`src/rtl/cl_crc_hw_pkg.sv`:
```
// Shared definitions for the hardware CRC arbiter slice.
// Holds the arbiter FSM state type, the CRC-32/IEEE constants
// (polynomial, init, xorout and the "123456789" check value) and a
// 32-bit bit-reversal helper.
package cl_crc_hw_pkg;

  typedef enum logic [1:0] {
    IDLE = 2'd0,
    BUSY = 2'd1,
    DONE = 2'd2
  } state_t;

  localparam logic [31:0] CRC32_POLY   = 32'h04C11DB7;
  localparam logic [31:0] CRC32_INIT   = 32'hFFFFFFFF;
  localparam logic [31:0] CRC32_XOROUT = 32'hFFFFFFFF;
  localparam logic [31:0] CRC32_CHECK  = 32'hCBF43926;

  function automatic logic [31:0] reflect(input logic [31:0] v);
    logic [31:0] r;
    logic [31:0] s;
    r = '0;
    s = v;
    for (int unsigned i = 0; i < 32; i++) begin
      r = {r[30:0], s[0]};
      s = s >> 1;
    end
    return r;
  endfunction

endpackage

```
`src/rtl/cl_crc_arbiter_step.sv`:
```
// Combinational single-beat CRC update: crc_out = f(crc_in, data).
// Ports:
//   crc_in  - CRC register before the beat (normal, non-reflected form)
//   data    - one beat, DATA_W/8 bytes
//   crc_out - CRC register after the beat
// With REFLECT set, bytes are taken LSB-first and each byte's bits are
// fed LSB-first, which matches the reflected CRC-32/IEEE convention
// while the register itself stays in normal (left-shifting) form.
module cl_crc_step #(
  parameter int unsigned          DATA_W  = 8,
  parameter int unsigned          CRC_W   = 32,
  parameter logic [CRC_W-1:0]     POLY    = 32'h04C11DB7,
  parameter bit                   REFLECT = 1'b1
) (
  input  logic [CRC_W-1:0]  crc_in,
  input  logic [DATA_W-1:0] data,
  output logic [CRC_W-1:0]  crc_out
);

  localparam int unsigned NB = DATA_W / 8;

  logic [CRC_W-1:0]  c;
  logic [DATA_W-1:0] work;
  logic [7:0]        byte_v;
  logic              bit_in;
  logic              fb;

  // Bytes and bits are consumed by shifting rather than variable
  // indexing so the unrolled network stays a plain XOR tree.
  always_comb begin
    c      = crc_in;
    work   = data;
    byte_v = '0;
    bit_in = 1'b0;
    fb     = 1'b0;
    for (int unsigned b = 0; b < NB; b++) begin
      if (REFLECT) begin
        byte_v = work[7:0];
        work   = work >> 8;
      end else begin
        byte_v = work[DATA_W-1 -: 8];
        work   = work << 8;
      end
      for (int unsigned i = 0; i < 8; i++) begin
        if (REFLECT) begin
          bit_in = byte_v[0];
          byte_v = byte_v >> 1;
        end else begin
          bit_in = byte_v[7];
          byte_v = byte_v << 1;
        end
        fb = c[CRC_W-1] ^ bit_in;
        c  = {c[CRC_W-2:0], 1'b0} ^ (fb ? POLY : '0);
      end
    end
    crc_out = c;
  end

endmodule

```
`src/rtl/cl_crc_arbiter.sv`:
```
// Round-robin arbiter sharing one CRC engine between NUM_REQ streaming
// requesters. Arbitration only happens between frames; the grant is
// held (including across bubbles) until the granted requester's last
// beat is accepted, then one result is presented.
// Ports:
//   clk, rst              - clock, synchronous active-high reset
//   req_valid/ready/last  - per-requester beat handshake (ready one-hot)
//   req_data              - requester i data at [i*DATA_W +: DATA_W]
//   res_valid/ready       - result handshake
//   res_crc/id/beats      - finalised CRC, owning requester, beat count
//   busy                  - FSM not in IDLE
module cl_crc_arbiter
  import cl_crc_hw_pkg::*;
#(
  parameter int unsigned      NUM_REQ = 4,
  parameter int unsigned      DATA_W  = 8,
  parameter int unsigned      CRC_W   = 32,
  parameter logic [CRC_W-1:0] POLY    = CRC32_POLY,
  parameter logic [CRC_W-1:0] INIT    = CRC32_INIT,
  parameter logic [CRC_W-1:0] XOROUT  = CRC32_XOROUT,
  parameter bit               REFLECT = 1'b1
) (
  input  logic                        clk,
  input  logic                        rst,
  input  logic [NUM_REQ-1:0]          req_valid,
  output logic [NUM_REQ-1:0]          req_ready,
  input  logic [NUM_REQ*DATA_W-1:0]   req_data,
  input  logic [NUM_REQ-1:0]          req_last,
  output logic                        res_valid,
  input  logic                        res_ready,
  output logic [CRC_W-1:0]            res_crc,
  output logic [((NUM_REQ > 1) ? $clog2(NUM_REQ) : 1)-1:0] res_id,
  output logic [15:0]                 res_beats,
  output logic                        busy
);

  localparam int unsigned ID_W = (NUM_REQ > 1) ? $clog2(NUM_REQ) : 1;

  state_t            state;
  logic [ID_W-1:0]   gnt;
  logic [ID_W-1:0]   rr_ptr;
  logic [ID_W-1:0]   pick;
  logic [ID_W-1:0]   gnt_inc;
  logic              pick_found;
  logic [CRC_W-1:0]  crc_reg;
  logic [CRC_W-1:0]  crc_next;
  logic [CRC_W-1:0]  crc_final;
  logic [15:0]       beats;
  logic [15:0]       beats_inc;
  logic [DATA_W-1:0] gnt_data;
  logic              xfer;

  assign gnt_data  = req_data[int'(gnt)*DATA_W +: DATA_W];
  assign xfer      = (state == BUSY) && req_valid[gnt];
  assign beats_inc = (beats == 16'hFFFF) ? beats : beats + 16'd1;
  assign gnt_inc   = (gnt == ID_W'(NUM_REQ - 1)) ? '0 : gnt + 1'b1;
  assign busy      = (state != IDLE);

  cl_crc_step #(
    .DATA_W (DATA_W),
    .CRC_W  (CRC_W),
    .POLY   (POLY),
    .REFLECT(REFLECT)
  ) u_step (
    .crc_in (crc_reg),
    .data   (gnt_data),
    .crc_out(crc_next)
  );

  // First valid requester at or after rr_ptr, wrapping.
  always_comb begin
    int unsigned idx;
    pick       = '0;
    pick_found = 1'b0;
    idx        = 0;
    for (int unsigned k = 0; k < NUM_REQ; k++) begin
      idx = (32'(rr_ptr) + k) % NUM_REQ;
      if (!pick_found && req_valid[ID_W'(idx)]) begin
        pick_found = 1'b1;
        pick       = ID_W'(idx);
      end
    end
  end

  always_comb begin
    req_ready = '0;
    if (state == BUSY) req_ready[gnt] = 1'b1;
  end

  always_comb begin
    logic [CRC_W-1:0] s;
    logic [CRC_W-1:0] r;
    s = crc_next;
    r = '0;
    for (int unsigned i = 0; i < CRC_W; i++) begin
      r = {r[CRC_W-2:0], s[0]};
      s = s >> 1;
    end
    crc_final = (REFLECT ? r : crc_next) ^ XOROUT;
  end

  always_ff @(posedge clk) begin
    if (rst) begin
      state     <= IDLE;
      gnt       <= '0;
      rr_ptr    <= '0;
      crc_reg   <= INIT;
      beats     <= '0;
      res_valid <= 1'b0;
      res_crc   <= '0;
      res_id    <= '0;
      res_beats <= '0;
    end else begin
      case (state)
        IDLE: begin
          if (pick_found) begin
            gnt     <= pick;
            crc_reg <= INIT;
            beats   <= '0;
            state   <= BUSY;
          end
        end
        BUSY: begin
          if (xfer) begin
            crc_reg <= crc_next;
            beats   <= beats_inc;
            if (req_last[gnt]) begin
              state     <= DONE;
              res_valid <= 1'b1;
              res_crc   <= crc_final;
              res_id    <= gnt;
              res_beats <= beats_inc;
              rr_ptr    <= gnt_inc;
            end
          end
        end
        DONE: begin
          if (res_ready) begin
            res_valid <= 1'b0;
            state     <= IDLE;
          end
        end
        default: state <= IDLE;
      endcase
    end
  end

endmodule

```
`config.mk`:
```
export PLATFORM = asap7
export DESIGN_NAME = cl_crc_arbiter
export DESIGN_NICKNAME = d
export VERILOG_FILES = /design/src/rtl/cl_crc_hw_pkg.sv /design/src/rtl/cl_crc_arbiter_step.sv /design/src/rtl/cl_crc_arbiter.sv
export SDC_FILE = /design/constraint.sdc
export NUM_CORES = 1
export LEC_CHECK = 0
export BUFFER_PORTS_ARGS = -buffer_cell BUFx2_ASAP7_75t_R
export CORE_MARGIN = 2
export CORE_UTILIZATION = 46
export CORNER = BC
export DETAILED_ROUTE_END_ITERATION = 8
export PLACE_DENSITY = 0.75
export SYNTH_ARGS = -nofsm -noshare
export SYNTH_HDL_FRONTEND = slang
export SYNTH_SLANG_ARGS = --single-unit
```
`constraint.sdc`:
```
# times in ps, capacitances in fF
create_clock -name clk -period 561 [get_ports clk]
set_input_delay 28.05 -clock clk [delete_from_list [all_inputs] [get_ports clk]]
set_output_delay 28.05 -clock clk [all_outputs]
set_load 0.5 [all_outputs]
```
==> flow_metrics.py, run 1 <==
metrics = {
    "outcome": {
        "status": "complete, no violations",
    },
    "critical_path": {
        "cp_data_required_time_ps": 603,
        "cp-start-kind": "register",
        "crit_fanout": 41,
        "critPathMaxStageDelay_ps": 76,
        "crit_family": "simple AND/OR/NAND/NOR gates",
        "worstPathArrival_ps": 438,
        "crit_path_top_delay_cell": "DFFHQNx1",
        "crit_start": "gnt[1]",
        "crit_buf_inv": 1,
        "crit_path_end_kind": "register",
        "worstReg2RegStart": "gnt[1]",
        "crit_type": "reg -> reg",
        "path_cells": "INVx1 > OA211x2 > OR3x1 > OR3x2 > OR5x1 > AND4x1 > NAND2x1",
    },
    "layout": {
        "layout.nets": 787,
        "syn2layout_area_growth_pct": 10.7,
        "insertedDiodeCount": 0,
        "final_layout_size_suffix_gt1_share_pct": 44.6,
        "most-common-layout-cells": "DFFHQNx1 (105), BUFx2 (100), INVx1 (81)",
        "final_common_cell": "DFFHQNx1",
        "final_util_pct": 52.6,
    },
    "power_and_ir_drop": {
        "p_leak_nw": 66.2,
        "vdd_ir_drop_max_mv": 5.99,
        "power_density_nw_per_um2": 15500,
    },
    "timing": {
        "setup_viol": 0,
        "finalHoldViolCount": 0,
        "hold_ws_ps": 5.73,
        "slew_headroom_pct": 49.4,
        "timing.final.crit_period_ps": 395,
        "finalSetupTns_ps": 0,
        "final.setup_skew_ps": 3.88,
        "fmax_mhz": 2530,
        "tightest_slew_ps": 162,
        "setup_ws_ps": 166,
        "maxSlewViolCount": 0,
        "rsz0062_at_grt": "false",
        "period_share_pct": 70.4,
    },
    "floorplanning": {
        "die_w_um": 17.9,
        "design.die.area_um2": 319,
        "row_count": 50,
        "num_io_pins": 99,
        "core_um2": 186,
        "initial_core_util_pct": 47.5,
        "die_h_um": 17.9,
    },
    "placement": {
        "portBuffers": 98,
        "pre_cts_ws_ps": 163,
        "dp_hpwl_um": 1370,
        "gp_congestion": 0.552,
    },
    "synthesis": {
        "synth_area_leaders": "DFFHQNx1 (35%), XNOR2x2 (9.3%), OA211x2 (5.8%)",
        "post-synth-top-area-fraction_pct": 34.7,
        "syn_nets": 718,
        "seq_area_frac_synth_pct": 34.7,
        "yosys_register_bits": 105,
        "yosys_warnings": 1,
        "post_synth_num_cell_types": 39,
        "async_reset_ff_share_pct": 0,
        "syn_avg_cell_area_um2": 0.131,
        "syn_inst": 675,
        "syn-cell-area_um2": 88.3,
        "ys.flop_type": "DFFHQNx1",
        "yosysTopAreaCell": "DFFHQNx1",
    },
    "global_route": {
        "grt_max_degree": 43,
        "grt_pass1_vias": 5628,
        "grt_use_total_pct": 6.89,
        "grt_pass1_wl_um": 2910,
        "grt_overflow": 0,
    },
    "run": {
        "cap_violations": 0,
    },
    "clocking": {
        "clk_pin_slew_ps": 24,
        "numClockSinks": 105,
        "cts_tree": "done",
        "clk_latency_ps": 51,
        "clock_tree.buffer_depth": 2,
        "root_buffer": "BUFx4",
        "numCtsBuffers": 9,
        "h-tree-depth": 3,
    },
    "routing": {
        "antenna_left": 0,
        "wl_um": 1840,
        "detail_route.first_pass.iterations": 4,
        "vias": 6189,
        "drt_iter0_drc": 152,
        "wl_per_cell_um": 2.17,
        "vias_per_cell": 7.29,
        "drc": 0,
    },
    "min_path": {
        "hold_path.class": "in -> reg",
        "min_from": "res_ready",
    },
}
worst paths after layout:
path | endpoint | slack, ps | cells after the start
worst max-delay path | res_crc[20] | 166 | 7
worst min-delay path | state[1] | 6 | 4
worst max register to register | res_crc[20] | 166 | 7
worst min register to register | crc_reg[26] | 38 | 1
synth_stat cells, types with 3 or more instances:
library cell	instances
AND2x2	25
AND3x1	13
AND4x1	5
AO21x1	21
AO22x1	24
AOI211x1	5
AOI21x1	8
AOI22x1	11
BUFx2	34
BUFx3	8
BUFx6f	3
DFFHQNx1	105
INVx1	81
NAND2x1	53
NOR2x1	24
OA211x2	44
OA21x2	31
OAI21x1	9
OAI22x1	5
OR2x2	27
OR3x1	20
OR3x2	4
OR4x1	5
OR5x1	16
XNOR2x2	51
XOR2x2	23
area by class of cell:
cell class,instances,area [µm²]
clock buffers,14,2.42
clock inverters,2,0.219
fillers,986,88.1
inverters,82,3.60
multi-input cells,442,50.4
flip-flops and latches,105,30.6
well taps,100,2.92
repair buffers,104,7.65
per-stage QoR:
| stage | instances | power [mW] | instance area, µm² |
|---|---|---|---|
| detailed placement | 832 | 1.30 | 95.1 |
| finish | 849 | 1.51 | 97.8 |
| global placement | 832 | 1.29 | 95.1 |
| CTS | 849 | 1.52 | 97.8 |
| floorplan | 675 | 1.20 | 88.3 |
| global route | 849 | 1.56 | 97.8 |
power breakdown:
| part | internal (mW) | switching [mW] |
|---|---|---|
| sequential | 0.370 | 0.0368 |
| clock | 0.119 | 0.102 |
| combinational | 0.482 | 0.403 |
logic make-up after synthesis:
family | after synthesis | share of synthesized area [%]
AND/OR/NAND/NOR | 203 | 21.5
XOR/XNOR | 76 | 13.8
flip-flops | 105 | 34.7
buffers and inverters | 128 | 8.30
AO/OA/AOI/OAI | 163 | 21.7
per-layer routing:
| metal | track usage, % | wire length [µm] | vias up |
|---|---|---|---|
| M1 | - | - | 2415 |
| M4 | 2.27 | 184 | 57 |
| M2 | 16.4 | 769 | 3321 |
| M5 | 2.18 | 56 | 2 |
| M6 | 0 | 0 | 0 |
| M7 | 0 | 0 | - |
| M3 | 12.8 | 832 | 394 |
repair_timing:
item	CTS	global route
resized for setup	0	0
setup buffers	0	0
endpoints found under the setup margin	0	0
hold buffers	1	0
endpoints found under the hold margin	2	0
tightest hold or removal path: stages:
cell and delay [ps]:
BUFx2 10, BUFx2 12, OR3x1 12, AOI21x1 7
(Power assumes the default switching activity.)
==> inputs of run 2 (changes only) <==
ABC_AREA = 1   (was unset)
PLACE_DENSITY = 0.74   (was 0.75)
clock period = 400 ps   (was 561 ps; I/O delays follow)
==> run 2 against run 1 <==
Effect of this change: clock skew up 0.68 ps; largest cell class unchanged; synthesized cell count grew 19%; critical path depth grew 5; critical path type unchanged.
==> flow_metrics.py, run 2 <==
metrics = {
    "floorplanning": {
        "design.die.area_um2": 348,
        "core_um2": 209,
        "initial_core_util_pct": 47.3,
        "die_h_um": 18.6,
        "die_w_um": 18.6,
        "num_io_pins": 99,
        "row_count": 53,
    },
    "routing": {
        "wl_per_cell_um": 2.09,
        "top_layer": "M5",
        "wl_um": 2070,
        "m2Wirelength_um": 830,
        "antenna_left": 0,
        "drt_iter0_drc": 101,
        "drc": 0,
        "vias_per_cell": 6.88,
        "vias": 6827,
        "wl_m4_um": 215,
        "detail_route.first_pass.iterations": 3,
        "wl_m3_um": 947,
    },
    "layout": {
        "insertedDiodeCount": 0,
        "syn2layout_area_growth_pct": 10.6,
        "final_cell_area_um2": 109,
        "layout.nets": 925,
        "final_layout_size_suffix_gt1_share_pct": 38.9,
        "final_common_cell": "INVx1",
        "most-common-layout-cells": "INVx1 (121), DFFHQNx1 (105), BUFx2 (99)",
    },
    "synthesis": {
        "syn_inst": 800,
        "synthSimpleGateAreaFrac_pct": 19.6,
        "yosysTopAreaCell": "DFFHQNx1",
        "post_synth_num_cell_types": 34,
        "synth_compound_area_share_pct": 29.0,
        "synth_comb_area_leader": "compound AO/OA/AOI/OAI gates",
        "syn_avg_cell_area_um2": 0.123,
        "yosys_warnings": 1,
        "synth_top_cells_by_count": "INVx1 (122), DFFHQNx1 (105), OA21x2 (83)",
        "post-synth-top-area-fraction_pct": 31.0,
        "synth_area_leaders": "DFFHQNx1 (31%), XOR2x2 (9.8%), OA21x2 (8.6%)",
        "syn-cell-area_um2": 98.6,
        "async_reset_ff_share_pct": 0,
        "yosys_register_bits": 105,
        "yosysMostFrequentCell": "INVx1",
        "synthAdderAreaFrac_pct": 0,
        "ys.flop_type": "DFFHQNx1",
        "synthXorXnorAreaFrac_pct": 11.2,
        "syn_nets": 843,
        "seq_area_frac_synth_pct": 31.0,
    },
    "clocking": {
        "cts_resized": 0,
        "cts_tree": "done",
        "clock_tree.buffer_depth": 2,
        "clk_pin_slew_ps": 26,
        "root_buffer": "BUFx4",
        "h-tree-depth": 3,
        "numCtsBuffers": 9,
        "numClockSinks": 105,
        "clk_latency_ps": 53,
    },
    "critical_path": {
        "cp_data_required_time_ps": 443,
        "cp-start-kind": "register",
        "crit_path_end_kind": "register",
        "crit_type": "reg -> reg",
        "worstPathArrival_ps": 412,
        "crit_fanout": 27,
        "r2r_cells": 12,
        "crit_start": "gnt[0]",
        "worstReg2RegStart": "gnt[0]",
    },
    "run": {
        "cap_violations": 0,
    },
    "placement": {
        "portBuffers": 98,
        "gp_congestion": 0.546,
        "dp_hpwl_um": 1560,
        "placed_cell_area_um2": 107,
    },
    "timing": {
        "fmax_mhz": 2710,
        "hold_ws_ps": 2.67,
        "timing.final.crit_period_ps": 369,
        "slew_headroom_pct": 48.8,
        "finalSetupTns_ps": 0,
        "rsz0062_at_grt": "false",
        "final.setup_skew_ps": 4.56,
        "finalHoldViolCount": 0,
        "setup_viol": 0,
        "maxSlewViolCount": 0,
        "tightest_slew_ps": 164,
        "period_share_pct": 92.4,
    },
    "global_route": {
        "grt_pass1_vias": 6271,
        "grt_use_total_pct": 7.26,
        "grt_overflow": 0,
        "grt_max_degree": 50,
        "grt_pass1_wl_um": 3250,
    },
    "min_path": {
        "whs_path_depth": 4,
        "min_from": "res_ready",
        "hold_path.class": "in -> reg",
    },
    "outcome": {
        "status": "complete, no violations",
    },
}
run 2: changes by cell type after synthesis, sizes merged, moves of 35 or more:
cell,previous run,this run
OA21,31,83
XOR2,23,62
XNOR2,53,7
OAI21,9,44
AO21,21,59
OA211,44,6
AOI21,8,56
INV,82,129
run 2: critical path, cell delays in order (launching register included):
cell and delay [ps]:
DFFHQNx1 70, INVx3 30, NOR2x2 27, AO22x1 30, OA21x2 35, INVx3 17, AOI21x1 10, NAND2x1 14
NOR2x2 15, NOR2x2 24, INVx3 30, OA21x2 30, NAND2x2 7
run 2: final timing paths:
path,to,slack (ps)
max reg2reg,crc_reg[24],31
min reg2reg,res_valid,44
max,crc_reg[24],31
min,res_valid,3
run 2: cell type report:
| type | count | area [µm²] |
|---|---|---|
| fill | 1146 | 99.6 |
| multi-input combinational | 528 | 59.0 |
| sequential | 105 | 30.6 |
| timing repair buffer | 109 | 8.21 |
| inverter | 129 | 5.83 |
| tap | 106 | 3.09 |
| clock inverter | 6 | 1.37 |
| clock buffer | 9 | 0.919 |
run 2: kinds of logic (layout without fill, tap and decap cells):
kind of cell,count (synthesis),count (layout)
AOI/OAI and AO/OA,265,265
DFF,105,105
xor gates and xnor gates,69,69
buffers and inverters,167,253
and+or+nand+nor,194,194
run 2: routing by layer:
metal / up-vias / global-route usage [%]
M6: 0 / 0
M7: - / 0
M2: 3683 / 16.8
M1: 2721 / -
M3: 348 / 13.7
M5: 0 / 2.31
M4: 75 / 2.69
run 2: what timing repair did:
action                    CTS  global route
hold buffers                1             0
setup buffers               0             0
hold endpoints to repair    2             0
run 2: metrics by stage:
step	worst slack [ps]	utilization, %	cells
floorplan	126	-	800
global placement	44.5	51.2	976
detailed placement	39.8	51.2	976
CTS	39.4	52.3	992
global route	18.8	52.3	992
finish	30.5	52.3	992
Power of run 2 is left out: the tool's default activity adds up to more than one toggle a clock period on the data nets, which glitch-free logic cannot reach.
==> inputs of run 3 (changes only) <==
CELL_PAD_IN_SITES_DETAIL_PLACEMENT = 2   (was unset)
CELL_PAD_IN_SITES_GLOBAL_PLACEMENT = 2   (was unset)
CORE_UTILIZATION = 39   (was 46)
CTS_BUF_LIST = BUFx4_ASAP7_75t_R   (was unset)
PLACE_DENSITY = 0.91   (was 0.74)
==> run 3 against run 2 <==
Effect of this change: clock skew is 0.080 ps lower; global-route usage hardly changed; die area is 14% higher; sequential cell count stayed put; final cell count is 1.1% higher.
==> flow_metrics.py, run 3 (synthesized netlist as in run 2, its figures left out) <==
metrics = {
    "critical_path": {
        "critPathMaxStageDelay_ps": 82,
        "crit_fanout": 27,
        "cp_data_required_time_ps": 442,
        "crit_type": "reg -> reg",
        "crit_path_frequent_cell": "NOR2x2",
        "worstPathArrival_ps": 411,
        "reg2reg_setup_slack_ps": 31,
        "path_cells": "NOR2x2 > AO22x1 > OA21x2 > INVx3 > AOI21x1 > NAND2x1 > NOR2x2 > NOR2x2 > INVx3 > OA21x2 > NAND2x1",
        "cp-start-kind": "register",
        "crit_path_end_kind": "register",
        "crit_path_top_delay_cell": "DFFHQNx1",
        "r2r_cells": 11,
    },
    "clocking": {
        "clock_tree.buffer_depth": 2,
        "h-tree-depth": 3,
        "clk_pin_slew_ps": 24,
        "numClockSinks": 105,
        "hold_buffers": 1,
        "postCtsSetupBuffers": 0,
        "clk_latency_ps": 52,
        "root_buffer": "BUFx4",
        "cts_tree": "done",
        "numCtsBuffers": 9,
        "cts_resized": 0,
    },
    "routing": {
        "vias_per_cell": 6.80,
        "drt_iter0_drc": 98,
        "vias": 6822,
        "wl_per_cell_um": 2.34,
        "wl_um": 2340,
        "drc": 0,
        "detail_route.first_pass.iterations": 4,
        "antenna_left": 0,
    },
    "timing": {
        "maxSlewViolCount": 0,
        "timing.final.crit_period_ps": 369,
        "slew_headroom_pct": 58.2,
        "finalHoldViolCount": 0,
        "rsz0062_at_grt": "false",
        "setup_viol": 0,
        "finalSetupTns_ps": 0,
        "tightest_slew_ps": 134,
        "period_share_pct": 92.3,
        "fmax_mhz": 2710,
        "final.setup_skew_ps": 4.48,
    },
    "global_route": {
        "grt_max_degree": 50,
        "grt_overflow": 0,
        "grt_pass1_vias": 6812,
        "grt_use_total_pct": 7.29,
        "grt_pass1_wl_um": 3700,
    },
    "run": {
        "cap_violations": 0,
    },
    "floorplanning": {
        "die_w_um": 19.9,
        "die_h_um": 19.9,
        "initial_core_util_pct": 39.8,
        "row_count": 58,
        "num_io_pins": 99,
        "design.die.area_um2": 396,
        "core_um2": 248,
    },
    "layout": {
        "most-common-layout-cells": "INVx1 (121), DFFHQNx1 (105), BUFx2 (99)",
        "fillers": 1625,
        "final_layout_size_suffix_gt1_share_pct": 39.0,
        "layout.nets": 925,
        "insertedDiodeCount": 0,
        "syn2layout_area_growth_pct": 10.1,
        "final_cell_area_um2": 109,
        "final_common_cell": "INVx1",
    },
    "outcome": {
        "status": "complete, no violations",
    },
    "placement": {
        "dp_hpwl_um": 1820,
        "gp_congestion": 0.545,
        "portBuffers": 98,
        "placed_cell_area_um2": 107,
    },
    "min_path": {
        "hold_path.class": "in -> reg",
        "whs_path_depth": 4,
    },
}
[run 3: changes by cell type in the layout (fill, tap and decap cells not counted), sizes merged]
cell,change
INV,+3
CKINVDC,-3
BUF,+1
[run 3: worst paths after layout]
kind | startpoint | endpoint
worst min register to register | res_valid | res_valid
worst max-delay path | gnt[1] | crc_reg[17]
worst max register to register | gnt[1] | crc_reg[17]
worst min-delay path | res_ready | res_valid
[run 3: metal layers]
metal	global-route usage [%]	part of all wire, %	wire, µm	vias up
M1	-	-	-	2724
M2	16.3	42	982	3806
M3	14.7	48	1130	233
M4	2.82	7.6	177	59
M5	1.59	2.5	58	0
M6	0	0	0	0
M7	0	0	0	-
[run 3: layout make-up]
| type | instances | area, µm² | share of cell area, % |
|---|---|---|---|
| sequential | 105 | 30.6 | 28.2 |
| timing repair buffer | 109 | 8.15 | 7.51 |
| clock inverter | 6 | 0.525 | 0.483 |
| inverter | 129 | 5.83 | 5.37 |
| multi-input combinational | 528 | 59.0 | 54.4 |
| tap | 116 | 3.38 | 3.12 |
| clock buffer | 10 | 1.02 | 0.940 |
[run 3: worst max-delay path, delay by kind of cell, from the launching register on]
| kind | cells | cell delay [ps] |
|---|---|---|
| compound gates | 4 | 101 |
| buf+inv | 2 | 52 |
| flops | 1 | 82 |
| simple gates | 5 | 102 |
[run 3: through the flow]
stage          setup WS [ps]  util (%)  cells  hold slack, ps
2_1_floorplan            126         -    800            35.7
3_3_place_gp            41.3      43.2    986            42.5
3_5_place_dp            35.9      43.2    986            43.2
4_1_cts                 35.7      43.8   1003            2.60
5_1_grt                 14.8      43.8   1003            2.53
6_report                30.9      43.8   1003            4.06
Power of run 3 is left out for the same reason.
